<file path="config.mk">
export PLATFORM = asap7
export DESIGN_NAME = s_type_store_unit
export DESIGN_NICKNAME = d
export VERILOG_FILES = /design/src/rtl/s_type_store_unit.sv
export SDC_FILE = /design/constraint.sdc
export NUM_CORES = 1
export LEC_CHECK = 0
export ABC_CLOCK_PERIOD_IN_PS = 600
export BUFFER_PORTS_ARGS = -buffer_cell BUFx2_ASAP7_75t_R
export CAP_MARGIN = 15
export CORE_AREA = 2 2 17.6 17.8
export CORNER = TC
export CTS_CLUSTER_SIZE = 10
export DETAILED_ROUTE_END_ITERATION = 8
export DIE_AREA = 0 0 19.6 19.8
export PLACE_DENSITY = 0.79
export SLEW_MARGIN = 5
export SYNTH_ARGS = -nofsm -noshare
export SYNTH_HDL_FRONTEND = slang
export SYNTH_SLANG_ARGS = --single-unit
</file>
<file path="constraint.sdc">
# times in ps, capacitances in fF
create_clock -name clk -period 600 [get_ports clk]
set_input_delay 30 -clock clk [delete_from_list [all_inputs] [get_ports clk]]
set_output_delay 30 -clock clk [all_outputs]
set_load 3 [all_outputs]
</file>
<file path="src/rtl/s_type_store_unit.sv">
// s_type_store_unit: executes SB/SH/SW. Forms ea = rv1 + imm, places the
// store bytes on their lanes and writes them through a req/ack port as one
// aligned beat, or two when the store crosses a word boundary.
//
// state  | meaning
// -------+---------------------------------------------------------------
// IDLE   | st_ready=1, waiting for st_valid
// WR0    | first (or only) aligned beat on the write port
// WR1    | second beat of a boundary-crossing store (next word up)
// DONE   | st_done pulse, port quiet
// ERR    | st_err pulse: bad funct3, rejected misalignment, or ack timeout
module s_type_store_unit #(
  parameter int ALLOW_MISALIGNED = 1,
  parameter int ACK_TIMEOUT      = 255
) (
  input  logic        clk,
  input  logic        reset,
  input  logic        st_valid,
  output logic        st_ready,
  input  logic [2:0]  funct3,
  input  logic [31:0] rv1,
  input  logic [31:0] rv2,
  input  logic [31:0] imm,
  output logic        mem_req,
  input  logic        mem_ack,
  output logic [31:0] daddr,
  output logic [31:0] dwdata,
  output logic [3:0]  dwe,
  output logic        st_done,
  output logic        st_err
);

  typedef enum logic [2:0] {
    S_IDLE = 3'd0,
    S_WR0  = 3'd1,
    S_WR1  = 3'd2,
    S_DONE = 3'd3,
    S_ERR  = 3'd4
  } state_t;

  // The timer counts waiting cycles of the current beat; the beat is abandoned
  // on the waiting cycle that would make the count reach ACK_TIMEOUT.
  localparam bit          TMO_EN   = (ACK_TIMEOUT != 0);
  localparam logic [15:0] TMO_LAST = (ACK_TIMEOUT == 0) ? 16'd0 : 16'(ACK_TIMEOUT - 1);

  state_t      r_state;
  logic        r_mem_req;
  logic [31:0] r_daddr;
  logic [31:0] r_dwdata;
  logic [3:0]  r_dwe;
  logic        r_st_done;
  logic        r_st_err;
  logic [3:0]  r_hi_dwe;
  logic [31:0] r_hi_dwdata;
  logic [15:0] r_timer;

  logic [31:0] w_ea;
  logic [1:0]  w_off;
  logic [3:0]  w_mask;
  logic        w_legal;
  logic        w_misal;
  logic [7:0]  w_m8;
  logic [63:0] w_d64;
  logic        w_tmo_hit;

  assign w_ea  = rv1 + imm;
  assign w_off = w_ea[1:0];

  // Decode access size into a byte mask and flag illegal or misaligned requests.
  always_comb begin
    w_mask  = 4'b0000;
    w_legal = 1'b1;
    w_misal = 1'b0;
    case (funct3)
      3'b000: w_mask = 4'b0001;
      3'b001: begin
        w_mask  = 4'b0011;
        w_misal = w_off[0];
      end
      3'b010: begin
        w_mask  = 4'b1111;
        w_misal = (w_off != 2'b00);
      end
      default: w_legal = 1'b0;
    endcase
  end

  // Two-word window: the upper halves become the second beat when non-empty.
  assign w_m8      = {4'b0000, w_mask} << w_off;
  assign w_d64     = {32'h0, rv2} << {w_off, 3'b000};
  assign w_tmo_hit = TMO_EN && (r_timer == TMO_LAST);

  // Sequencer: all port outputs are registered so a beat holds steady until acked.
  always_ff @(posedge clk or negedge reset) begin
    if (!reset) begin
      r_state     <= S_IDLE;
      r_mem_req   <= 1'b0;
      r_daddr     <= 32'h0;
      r_dwdata    <= 32'h0;
      r_dwe       <= 4'b0000;
      r_st_done   <= 1'b0;
      r_st_err    <= 1'b0;
      r_hi_dwe    <= 4'b0000;
      r_hi_dwdata <= 32'h0;
      r_timer     <= 16'd0;
    end else begin
      r_st_done <= 1'b0;
      r_st_err  <= 1'b0;
      case (r_state)
        S_IDLE: begin
          if (st_valid) begin
            if (!w_legal || (w_misal && (ALLOW_MISALIGNED == 0))) begin
              r_state  <= S_ERR;
              r_st_err <= 1'b1;
            end else begin
              r_state     <= S_WR0;
              r_mem_req   <= 1'b1;
              r_daddr     <= {w_ea[31:2], 2'b00};
              r_dwe       <= w_m8[3:0];
              r_dwdata    <= w_d64[31:0];
              r_hi_dwe    <= w_m8[7:4];
              r_hi_dwdata <= w_d64[63:32];
              r_timer     <= 16'd0;
            end
          end
        end
        S_WR0, S_WR1: begin
          if (mem_ack) begin
            r_timer <= 16'd0;
            if ((r_state == S_WR0) && (r_hi_dwe != 4'b0000)) begin
              r_state  <= S_WR1;
              r_daddr  <= r_daddr + 32'd4;
              r_dwe    <= r_hi_dwe;
              r_dwdata <= r_hi_dwdata;
            end else begin
              r_state   <= S_DONE;
              r_mem_req <= 1'b0;
              r_dwe     <= 4'b0000;
              r_st_done <= 1'b1;
            end
          end else if (w_tmo_hit) begin
            // A first beat already written stays written; only the error is reported.
            r_state   <= S_ERR;
            r_mem_req <= 1'b0;
            r_dwe     <= 4'b0000;
            r_st_err  <= 1'b1;
          end else begin
            r_timer <= r_timer + 16'd1;
          end
        end
        S_DONE, S_ERR: r_state <= S_IDLE;
        default:       r_state <= S_IDLE;
      endcase
    end
  end

  assign st_ready = (r_state == S_IDLE);
  assign mem_req  = r_mem_req;
  assign daddr    = r_daddr;
  assign dwdata   = r_dwdata;
  assign dwe      = r_dwe;
  assign st_done  = r_st_done;
  assign st_err   = r_st_err;

endmodule

</file>
==> flow_metrics.tcl, run 1 <==
set metrics [dict create \
    status "finished clean" \
    dp_cells 1368 \
    post-route-period-util_pct 71.73 \
    overflow 0 \
    vias 10829 \
    synth-simple-area-share_pct 20.64 \
    fp.dieH_um 19.80 \
    required_ps 663 \
    postRouteWirelength_mm 3.240 \
    yosys.area.top_type "DFFASRHQNx1" \
    grt_pass1_vias 9648 \
    crit_chain "OR4x1 > OR4x1 > OR5x1 > OR3x1 > OR3x1 > OR3x1 > XOR2x2 > AND2x4" \
    dieArea_um2 388.1 \
    cts_buffers 17 \
    synth.ff_latch_count 115 \
    grt_busiest_layer "M2" \
    gr-usage-m3_pct 19.74 \
    route.detailed.wl_per_inst_um 2.244 \
    hold_ws_ps 3.930 \
    start_kind "flip-flop" \
    cts-root-buf "BUFx4" \
    clock_sinks 115 \
    n_antenna_cell 0 \
    layout_common_cells "BUFx2, INVx1, DFFASRHQNx1, TIEHIx1, AND2x2" \
    fin_crit_ps 430.4 \
    start_util_pct 55.25 \
    worst_path_dominant_cell_family "simple AND/OR/NAND/NOR gates" \
    clockBufferDepth 2 \
    finalSetupTns_ps 0 \
    critical_path_class "reg -> reg" \
    dpl_worst_slack_ps 178.5 \
    syn_avg_cell_area_um2 0.1304 \
    grt_pass1_wl_mm 5.009 \
    gp_congestion 0.5888 \
    grt_max_degree 63 \
    track_usage_pct 9.791 \
    rows 57 \
    drc 0 \
    synth_comb_area_leader "compound AO/OA/AOI/OAI gates" \
    synthDistinctLibCells 38 \
    dominantRegCellSynth "DFFASRHQNx1" \
    layoutNonFillerInstCount 1444 \
    post_route_cells_drive_above_1_share_pct 42.93 \
    cp_max_fo 4 \
    slowest_stage "DFFASRHQNx1" \
    clk_latency_ps 84 \
    worst_pin_slew_ps 252.4 \
    syn_area_um2 131.8 \
    synthTopCellsByArea "DFFASRHQNx1, AND2x2, AO21x1" \
    power_leakage_uw 0.1123 \
    port_buffers 172 \
    synth-seq-area-share_pct 33.08 \
    die_w_um 19.60 \
    pin_count 175 \
    synth_compound_area_share_pct 28.87 \
    fmax_ghz 2.323 \
    grtUsagem4_pct 3.277 \
    finalPower_uw 1399 \
    synth-xor-area-share_pct 8.032 \
    max_stage_delay_ps 74 \
    power.density_nw_per_um2 8852 \
    drv_slew 0 \
    m2_usage_pct 22.50 \
    synth-adder-area-share_pct 2.445 \
    cts_tree "built" \
    crit_buf_inv 0 \
    syn_to_final_growth_pct 19.96 \
    final-hold-violation-count 0 \
    layout_commonest_cell "BUFx2" \
    worst_slack_ps 169.6 \
    initialDrtViolationCount 374 \
    end_kind "flip-flop" \
    hp-class "in -> reg" \
    synthCells 1011 \
    final_nets 1421 \
    yosys_warnings 1 \
    cts_setup_buffers 0 \
    ant_nets 0 \
    setup_viol 0 \
    cp.arrival_ps 493 \
    drv_cap 0 \
    dp.final_hpwl_mm 2.481 \
    path_clk_slew_ps 14 \
    finalClockSkew_ps 6.452 \
    vdd_drop_max_v 0.004293 \
    rsz0062_at_grt "false" \
    htreeDepth 4 \
    slew_headroom_pct 21.11 \
    placeableCoreArea_um2 238.5 \
    synth_top_area_share_pct 33.08 \
    first_pass_iters 4 \
    timing.critical_path.mode_cell "OR3x1" \
    synthArstFlopShare_pct 100.0 \
    vias_per_cell 7.499 \
]
## what timing repair did
| action | CTS | global route |
|---|---|---|
| hold endpoints to repair | 94 | 7 |
| hold buffers | 43 | 1 |
| resized for setup | 0 | 0 |
## report_power, final
group	switching, µW	internal (µW)
logic	399	335
registers	66.7	338
clock network	96.6	164
## cell families (layout without fill, tap and decap cells)
| family | count (synthesis) | count (layout) |
|---|---|---|
| AOI/OAI and AO/OA | 330 | 330 |
| xor gates and xnor gates | 66 | 66 |
| adders and majority gates | 24 | 24 |
| buffers and inverters | 172 | 376 |
| DFF | 115 | 115 |
| other | 2 | 117 |
| and+or+nand+nor | 302 | 302 |
## cells in the mapped netlist (all sizes together) (22+ instances only)
library cell / instances
DFFASRHQN: 115
NAND2: 28
BUF: 52
AOI21: 25
AO221: 41
MAJ: 23
AND2: 106
OA21: 50
OA211: 28
AO21: 101
INV: 120
OR2: 26
OR3: 43
AND3: 46
XOR2: 48
AO32: 22
## through the flow
step	utilization (%)	area, µm²
3_3_place_gp	62.75	149.7
2_1_floorplan	-	136.8
4_1_cts	66.25	158.0
3_5_place_dp	62.75	149.7
5_1_grt	66.28	158.1
6_report	66.28	158.1
## worst register-to-register path: stages (launching register included)
cell,delay (ps)
DFFASRHQNx1,74
OR4x1,43
OR4x1,50
OR5x1,63
OR3x1,44
OR3x1,44
OR3x1,38
XOR2x2,37
AND2x4,18
## final timing paths
path                                              from                     endpoint  slack [ps]  cells after the start
setup / recovery                r_timer[4]$_DFFE_PN0P_      r_timer[15]$_DFFE_PN0P_         170                      8
hold / removal                                st_valid             st_err$_DFF_PN0_           4                      4
setup reg to reg                r_timer[4]$_DFFE_PN0P_      r_timer[15]$_DFFE_PN0P_         170                      8
hold reg to reg            r_hi_dwdata[15]$_DFFE_PN0P_  r_hi_dwdata[15]$_DFFE_PN0P_          56                      1
max in group asynchronous                        reset       dwdata[16]$_DFFE_PN0P_         479                      5
min in group asynchronous                        reset       r_timer[1]$_DFFE_PN0P_          12                      5
## per-layer routing
layer  wire length (µm)  vias up  part of all wire (%)
M1                    -     4105                     -
M2                 1108     5745                    34
M3                 1561      867                    48
M4                  464      112                    14
M5                  106        0                   3.3
M6                    0        0                     0
M7                    0        -                     0
## registers in the layout (all words and copies together) (netlist names)
name	cells
dwe	4
st_done	1
daddr	30
dwdata	32
r_hi_dwe	3
mem_req	1
r_timer	16
r_state	3
st_err	1
r_hi_dwdata	24
## layout make-up
| cell class | instances | area [µm²] |
|---|---|---|
| tap | 114 | 3.324 |
| tie | 117 | 5.118 |
| timing repair buffer | 224 | 16.52 |
| clock inverter | 6 | 0.4666 |
| inverter | 120 | 5.249 |
| multi-input combinational | 722 | 79.07 |
| fill | 1276 | 80.42 |
| sequential | 115 | 43.59 |
| clock buffer | 26 | 4.753 |
Power figures use the tool's default switching activity.
==> run 2: changes to the inputs <==
==> config.mk (replaced) <==
export PLATFORM = asap7
export DESIGN_NAME = s_type_store_unit
export DESIGN_NICKNAME = d
export VERILOG_FILES = /design/src/rtl/s_type_store_unit.sv
export SDC_FILE = /design/constraint.sdc
export NUM_CORES = 1
export LEC_CHECK = 0
export ABC_AREA = 1
export ABC_CLOCK_PERIOD_IN_PS = 390
export BUFFER_PORTS_ARGS = -buffer_cell BUFx2_ASAP7_75t_R
export CAP_MARGIN = 15
export CORE_AREA = 2 2 19 19.2
export CORNER = TC
export CTS_CLUSTER_SIZE = 10
export DETAILED_ROUTE_END_ITERATION = 8
export DIE_AREA = 0 0 21 21.2
export PLACE_DENSITY = 0.78
export SLEW_MARGIN = 5
export SYNTH_ARGS = -nofsm -noshare
export SYNTH_HDL_FRONTEND = slang
export SYNTH_SLANG_ARGS = --single-unit
==> constraint.sdc (replaced) <==
# times in ps, capacitances in fF
create_clock -name clk -period 390 [get_ports clk]
set_input_delay 19.5 -clock clk [delete_from_list [all_inputs] [get_ports clk]]
set_output_delay 19.5 -clock clk [all_outputs]
set_load 3 [all_outputs]
==> run 2 against run 1 <==
Compared with the run above: critical path depth up 2; die area grew 15%; global-route usage barely moved; count of clock-buffer cells in the layout decreased by 4; via count increased by 12%; hold slack lost 0.81 ps; combinational power rose by 84%; sequential cell count stayed put; routed wire length up 12%; clock skew grew 0.30 ps; synthesized cell count is 21% higher; cell area grew 15%; highest routed layer unchanged.
==> flow_metrics.tcl, run 2 <==
set metrics [dict create \
    status "finished clean" \
    synthCells 1222 \
    cp_max_fo 58 \
    holdPathStages 4 \
    regToRegEndpoint "daddr[10]$_DFFE_PN0P_" \
    cts_setup_buffers 0 \
    ant_nets 0 \
    track_usage_pct 9.835 \
    path_clk_slew_ps 15 \
    p_comb_share_pct 57.6 \
    yosys_warnings 1 \
    crit_chain "INVx2 > AND3x2 > INVx2 > NOR2x1 > AND2x2 > NOR2x1 > BUFx10 > BUFx3 > AND2x2 > AOI21x1" \
    rows 63 \
    initialDrtViolationCount 186 \
    grt_pass1_vias 11280 \
    synthDistinctLibCells 46 \
    dominantRegCellSynth "DFFASRHQNx1" \
    layout_common_cells "BUFx2, INVx1, DFFASRHQNx1, TIEHIx1, NAND2x1" \
    r2r-start "r_state[0]$_DFFE_PN0P_" \
    dieArea_um2 445.2 \
    fin_crit_ps 388.7 \
    hold_start "rv1[7]" \
    layout_commonest_cell "BUFx2" \
    clk_latency_ps 86 \
    reg2reg_depth 10 \
    power_leakage_uw 0.1309 \
    power.switching_uw 1036 \
    power.density_nw_per_um2 12840 \
    reg2reg_slack_ps 1 \
    synthTopCellsByArea "DFFASRHQNx1, AOI21x1, NAND2x1" \
    post_route_cells_drive_above_1_share_pct 35.34 \
    die_w_um 21 \
    port_buffers 172 \
    slowest_stage "DFFASRHQNx1" \
    end_kind "flip-flop" \
    fin_util_pct 63.49 \
    largest_reg_flops 32 \
    post_cts_resized 0 \
    placeableCoreArea_um2 287.5 \
    synthArstFlopShare_pct 100.0 \
    yosys.area.top_type "DFFASRHQNx1" \
    dp.final_hpwl_mm 2.879 \
    fp.dieH_um 21.20 \
    critical_path_class "reg -> reg" \
    syn_avg_cell_area_um2 0.1228 \
    intPower_uw 1308 \
    drv_slew 0 \
    whs_endpoint "daddr[7]$_DFFE_PN0P_" \
    htreeDepth 4 \
    overflow 0 \
    syn_area_um2 150.0 \
    cts_hold_buf 101 \
    rsz0062_at_grt "false" \
    synth-seq-area-share_pct 29.06 \
    grt_max_degree 85 \
    pin_count 175 \
    synth_top_area_share_pct 29.06 \
    finalClockSkew_ps 6.749 \
    yosysMostFrequentCell "INVx1" \
    post-route-period-util_pct 99.66 \
    postRouteWirelength_mm 3.640 \
    start_util_pct 52.18 \
    n_antenna_cell 0 \
    setup_viol 0 \
    synth.ff_latch_count 115 \
    clockBufferDepth 2 \
    gp_congestion 0.5879 \
    hp-class "in -> reg" \
    finish.instance_area_um2 182.5 \
    cp.arrival_ps 453 \
    placed_area_um2 169.5 \
    finalSetupTns_ps 0 \
    route.detailed.wl_per_inst_um 2.080 \
    max_stage_delay_ps 72 \
    final-hold-violation-count 0 \
    drc 0 \
    worst_pin_slew_ps 167.1 \
    final_nets 1715 \
    clock_sinks 115 \
    cts_buffers 17 \
    drv_cap 0 \
    vias 12087 \
    vdd_drop_max_v 0.004248 \
    synth_common_cells "INVx1, DFFASRHQNx1, NAND2x1" \
    syn_to_final_growth_pct 21.66 \
    clkPwrFrac_pct 16.7 \
    finalPower_uw 2344 \
    p_seq_share_pct 25.8 \
    required_ps 454 \
    vias_per_cell 6.907 \
    cts-root-buf "BUFx4" \
    hold_ws_ps 3.124 \
    first_pass_iters 5 \
    switching_share_pct 44.18 \
    grt_pass1_wl_mm 5.709 \
    slew_headroom_pct 47.80 \
    cts_tree "built" \
    fmax_ghz 2.573 \
    start_kind "flip-flop" \
]
-- run 2: critical path, delay by kind of cell (launching register included) --
kind	cells	cell delay (ps)
AO/OA/AOI/OAI	1	11
flip-flops	1	72
buffers and inverters	4	117
AND/OR/NAND/NOR	5	116
-- run 2: area by class of cell --
class / instances / area, µm²
timing repair buffer: 301 / 22.77
sequential: 115 / 43.59
clock inverter: 10 / 0.8748
tap: 126 / 3.674
inverter: 193 / 8.661
fill: 1426 / 105.0
clock buffer: 22 / 4.199
multi-input combinational: 866 / 93.63
tie: 117 / 5.118
-- run 2: metrics by stage --
step	instances	setup WS, ps
floorplan	1337	75.20
global placement	1609	57.20
detailed placement	1609	53.13
CTS	1742	55.46
global route	1750	4.826
finish	1750	1.323
-- run 2: per-layer routing --
metal / global-route usage, % / vias to the layer above / part of all wire, % / routed length (µm)
M1: - / 4688 / - / -
M2: 22.03 / 6481 / 34 / 1239
M3: 20.27 / 811 / 49 / 1795
M4: 3.234 / 107 / 14 / 492
M5: 2.273 / 0 / 3.1 / 113
M6: 0 / 0 / 0 / 0
M7: 0 / - / 0 / 0
-- run 2: power groups by stage --
| stage | logic [µW] | registers [µW] | clock network [µW] |
|---|---|---|---|
| 4_1_cts | 1350 | 603 | 394 |
| 3_5_place_dp | 1320 | 608 | 0 |
| 3_3_place_gp | 1300 | 606 | 0 |
| 2_1_floorplan | 1080 | 596 | 0 |
| 5_1_grt | 1410 | 610 | 406 |
| 6_report | 1350 | 604 | 391 |
-- run 2: cell families (layout without fill, tap and decap cells) --
group / after synthesis / after routing / synth area share, %
AO/OA/AOI/OAI: 423 / 423 / 31.77
XOR/XNOR: 69 / 69 / 7.376
adder cells (fa/ha/maj): 1 / 1 / 0.1361
buffers and inverters: 239 / 526 / 8.474
flip-flops: 115 / 115 / 29.06
other: 2 / 117 / 0.05831
AND/OR/NAND/NOR: 373 / 373 / 23.13
-- run 2: how the worst max path moves through the flow --
stage / to / slack, ps / start
floorplan: r_timer[3]$_DFFE_PN0P_ / 75 / r_state[0]$_DFFE_PN0P_
CTS: dwdata[8]$_DFFE_PN0P_ / 55 / r_state[0]$_DFFE_PN0P_
detailed placement: daddr[22]$_DFFE_PN0P_ / 53 / rv1[0]
global route: daddr[10]$_DFFE_PN0P_ / 5 / r_state[0]$_DFFE_PN0P_
finish: daddr[10]$_DFFE_PN0P_ / 1 / r_state[0]$_DFFE_PN0P_
global placement: daddr[22]$_DFFE_PN0P_ / 57 / rv1[0]
==> run 3: changes to the inputs <==
--- a/config.mk
+++ b/config.mk
@@ -9,11 +9,11 @@
 export ABC_CLOCK_PERIOD_IN_PS = 390
 export BUFFER_PORTS_ARGS = -buffer_cell BUFx2_ASAP7_75t_R
 export CAP_MARGIN = 15
-export CORE_AREA = 2 2 19 19.2
+export CORE_AREA = 1 1 18 18.2
 export CORNER = TC
 export CTS_CLUSTER_SIZE = 10
 export DETAILED_ROUTE_END_ITERATION = 8
-export DIE_AREA = 0 0 21 21.2
+export DIE_AREA = 0 0 19 19.2
 export PLACE_DENSITY = 0.78
 export SLEW_MARGIN = 5
 export SYNTH_ARGS = -nofsm -noshare
==> run 3 against run 2 <==
Compared with the run above: final cell count is 0.57% lower; global-route usage is 1.7 points higher; power is 0.41% lower; maximum frequency is 11% higher; hold slack worse by 0.55 ps; worst setup slack better by 40 ps; die area is 18% lower; via count is 0.64% higher; combinational power hardly changed; cell area is 0.27% lower.
==> flow_metrics.tcl, run 3 (same netlist as run 2, synthesis figures left out) <==
set metrics [dict create \
    status "finished clean" \
    dpl_worst_slack_ps 49.67 \
    port_buffers 172 \
    track_usage_pct 11.56 \
    required_ps 465 \
    worst_pin_slew_ps 124.9 \
    cts_tree "built" \
    layout_commonest_cell "BUFx2" \
    placeableCoreArea_um2 288.4 \
    cts-root-buf "BUFx4" \
    clk_latency_ps 83 \
    cp.arrival_ps 424 \
    top_layer "M5" \
    dp.final_hpwl_mm 2.683 \
    gp_congestion 0.5833 \
    grt_pass1_vias 11042 \
    largest_reg_flops 32 \
    final_nets 1705 \
    cts_setup_buffers 0 \
    syn_to_final_growth_pct 21.33 \
    dieArea_um2 364.8 \
    cp_max_fo 46 \
    layout_common_cells "BUFx2, INVx1, DFFASRHQNx1, TIEHIx1, NAND2x1" \
    ant_nets 0 \
    n_antenna_cell 0 \
    clock_sinks 115 \
    slew_headroom_pct 60.96 \
    wl_m4_um 424 \
    path_clk_slew_ps 14 \
    post_route_cells_drive_above_1_share_pct 34.94 \
    rsz0062_at_grt "false" \
    wl_m3_mm 1.716 \
    p_comb_share_pct 57.3 \
    intPower_uw 1306 \
    postRouteWirelength_mm 3.453 \
    grt_max_degree 61 \
    fin_crit_ps 348.8 \
    cts_buffers 17 \
    grt_pass1_wl_mm 5.461 \
    power.density_nw_per_um2 12820 \
    hp-class "in -> reg" \
    drv_slew 0 \
    layoutNonFillerInstCount 1740 \
    worst_slack_ps 41.17 \
    die_w_um 19 \
    start_util_pct 52.02 \
    finalClockSkew_ps 5.310 \
    drv_cap 0 \
    fmax_ghz 2.867 \
    p_seq_share_pct 25.8 \
    route.detailed.wl_per_inst_um 1.984 \
    rows 63 \
    clkPwrFrac_pct 16.9 \
    wl_m2_mm 1.212 \
    fin_util_pct 63.11 \
    finalSetupTns_ps 0 \
    setup_viol 0 \
    power_leakage_uw 0.1304 \
    post-route-period-util_pct 89.44 \
    pin_count 175 \
    htreeDepth 4 \
    vias_per_cell 6.991 \
    drc 0 \
    critical_path_class "reg -> reg" \
    power.switching_uw 1028 \
    clockBufferDepth 2 \
    vdd_drop_max_v 0.004706 \
    end_kind "flip-flop" \
    initialDrtViolationCount 279 \
    switching_share_pct 44.04 \
    fp.dieH_um 19.20 \
    vias 12164 \
    start_kind "flip-flop" \
    fill_cells 1488 \
    final-hold-violation-count 0 \
    overflow 0 \
    dp_cells 1608 \
    first_pass_iters 3 \
]
run 3: cell types whose count changed in the layout (fill, tap and decap cells not counted), sizes merged:
| cell | delta |
|---|---|
| BUF | -10 |
run 3: path summary, 6_finish.rpt:
check | endpoint | start | slack (ps) | cells past startpoint
max in group asynchronous | r_hi_dwdata[8]$_DFFE_PN0P_ | reset | 313 | 6
hold reg to reg | dwe[3]$_DFFE_PN0P_ | dwe[3]$_DFFE_PN0P_ | 55 | 1
hold / removal | daddr[22]$_DFFE_PN0P_ | rv1[22] | 3 | 5
setup reg to reg | dwdata[10]$_DFFE_PN0P_ | r_state[0]$_DFFE_PN0P_ | 41 | 10
min in group asynchronous | daddr[10]$_DFFE_PN0P_ | reset | 17 | 6
setup / recovery | dwdata[10]$_DFFE_PN0P_ | r_state[0]$_DFFE_PN0P_ | 41 | 10
run 3: power groups by stage:
stage | Combinational, µW | Clock [µW] | Sequential (µW)
2_1_floorplan | 1080 | 0 | 596
3_3_place_gp | 1290 | 0 | 606
3_5_place_dp | 1300 | 0 | 608
4_1_cts | 1330 | 397 | 602
5_1_grt | 1390 | 410 | 610
6_report | 1340 | 396 | 602
run 3: stage by stage:
| stage | hold WS [ps] | instance area [µm²] | total power [µW] |
|---|---|---|---|
| floorplan | -1.663 | 155.1 | 1675 |
| global placement | 49.52 | 169.5 | 1895 |
| detailed placement | 49.87 | 169.5 | 1912 |
| CTS | 0.06510 | 181.3 | 2329 |
| global route | 0.003941 | 182.0 | 2412 |
| finish | 2.570 | 182.0 | 2334 |
run 3: repair_timing:
| item | 4_1_cts | 5_1_grt |
|---|---|---|
| hold buffers | 90 | 10 |
| setup endpoints to repair | 0 | 0 |
| hold endpoints to repair | 122 | 12 |
run 3: layout make-up:
type,instances,area (µm²),share of cell area [%]
tap,126,3.674,2.018
multi-input combinational,866,93.63,51.44
clock buffer,22,4.301,2.363
timing repair buffer,291,22.19,12.19
inverter,193,8.661,4.758
clock inverter,10,0.8602,0.4726
sequential,115,43.59,23.95
tie,117,5.118,2.811
run 3: critical path, cell delays in order, from the launching register on:
cell,delay [ps]
DFFASRHQNx1,73
INVx2,12
AND3x2,32
INVx2,13
AND2x4,22
NOR2x2,17
BUFx6f,42
NOR2x2,37
INVx3,34
OAI22x1,19
AO21x1,24
run 3: layer usage:
metal | up-vias | GRT usage [%]
M1 | 4668 | -
M2 | 6495 | 27.14
M3 | 893 | 24.08
M4 | 108 | 2.562
M5 | 0 | 2.472
M6 | 0 | 0
M7 | - | 0
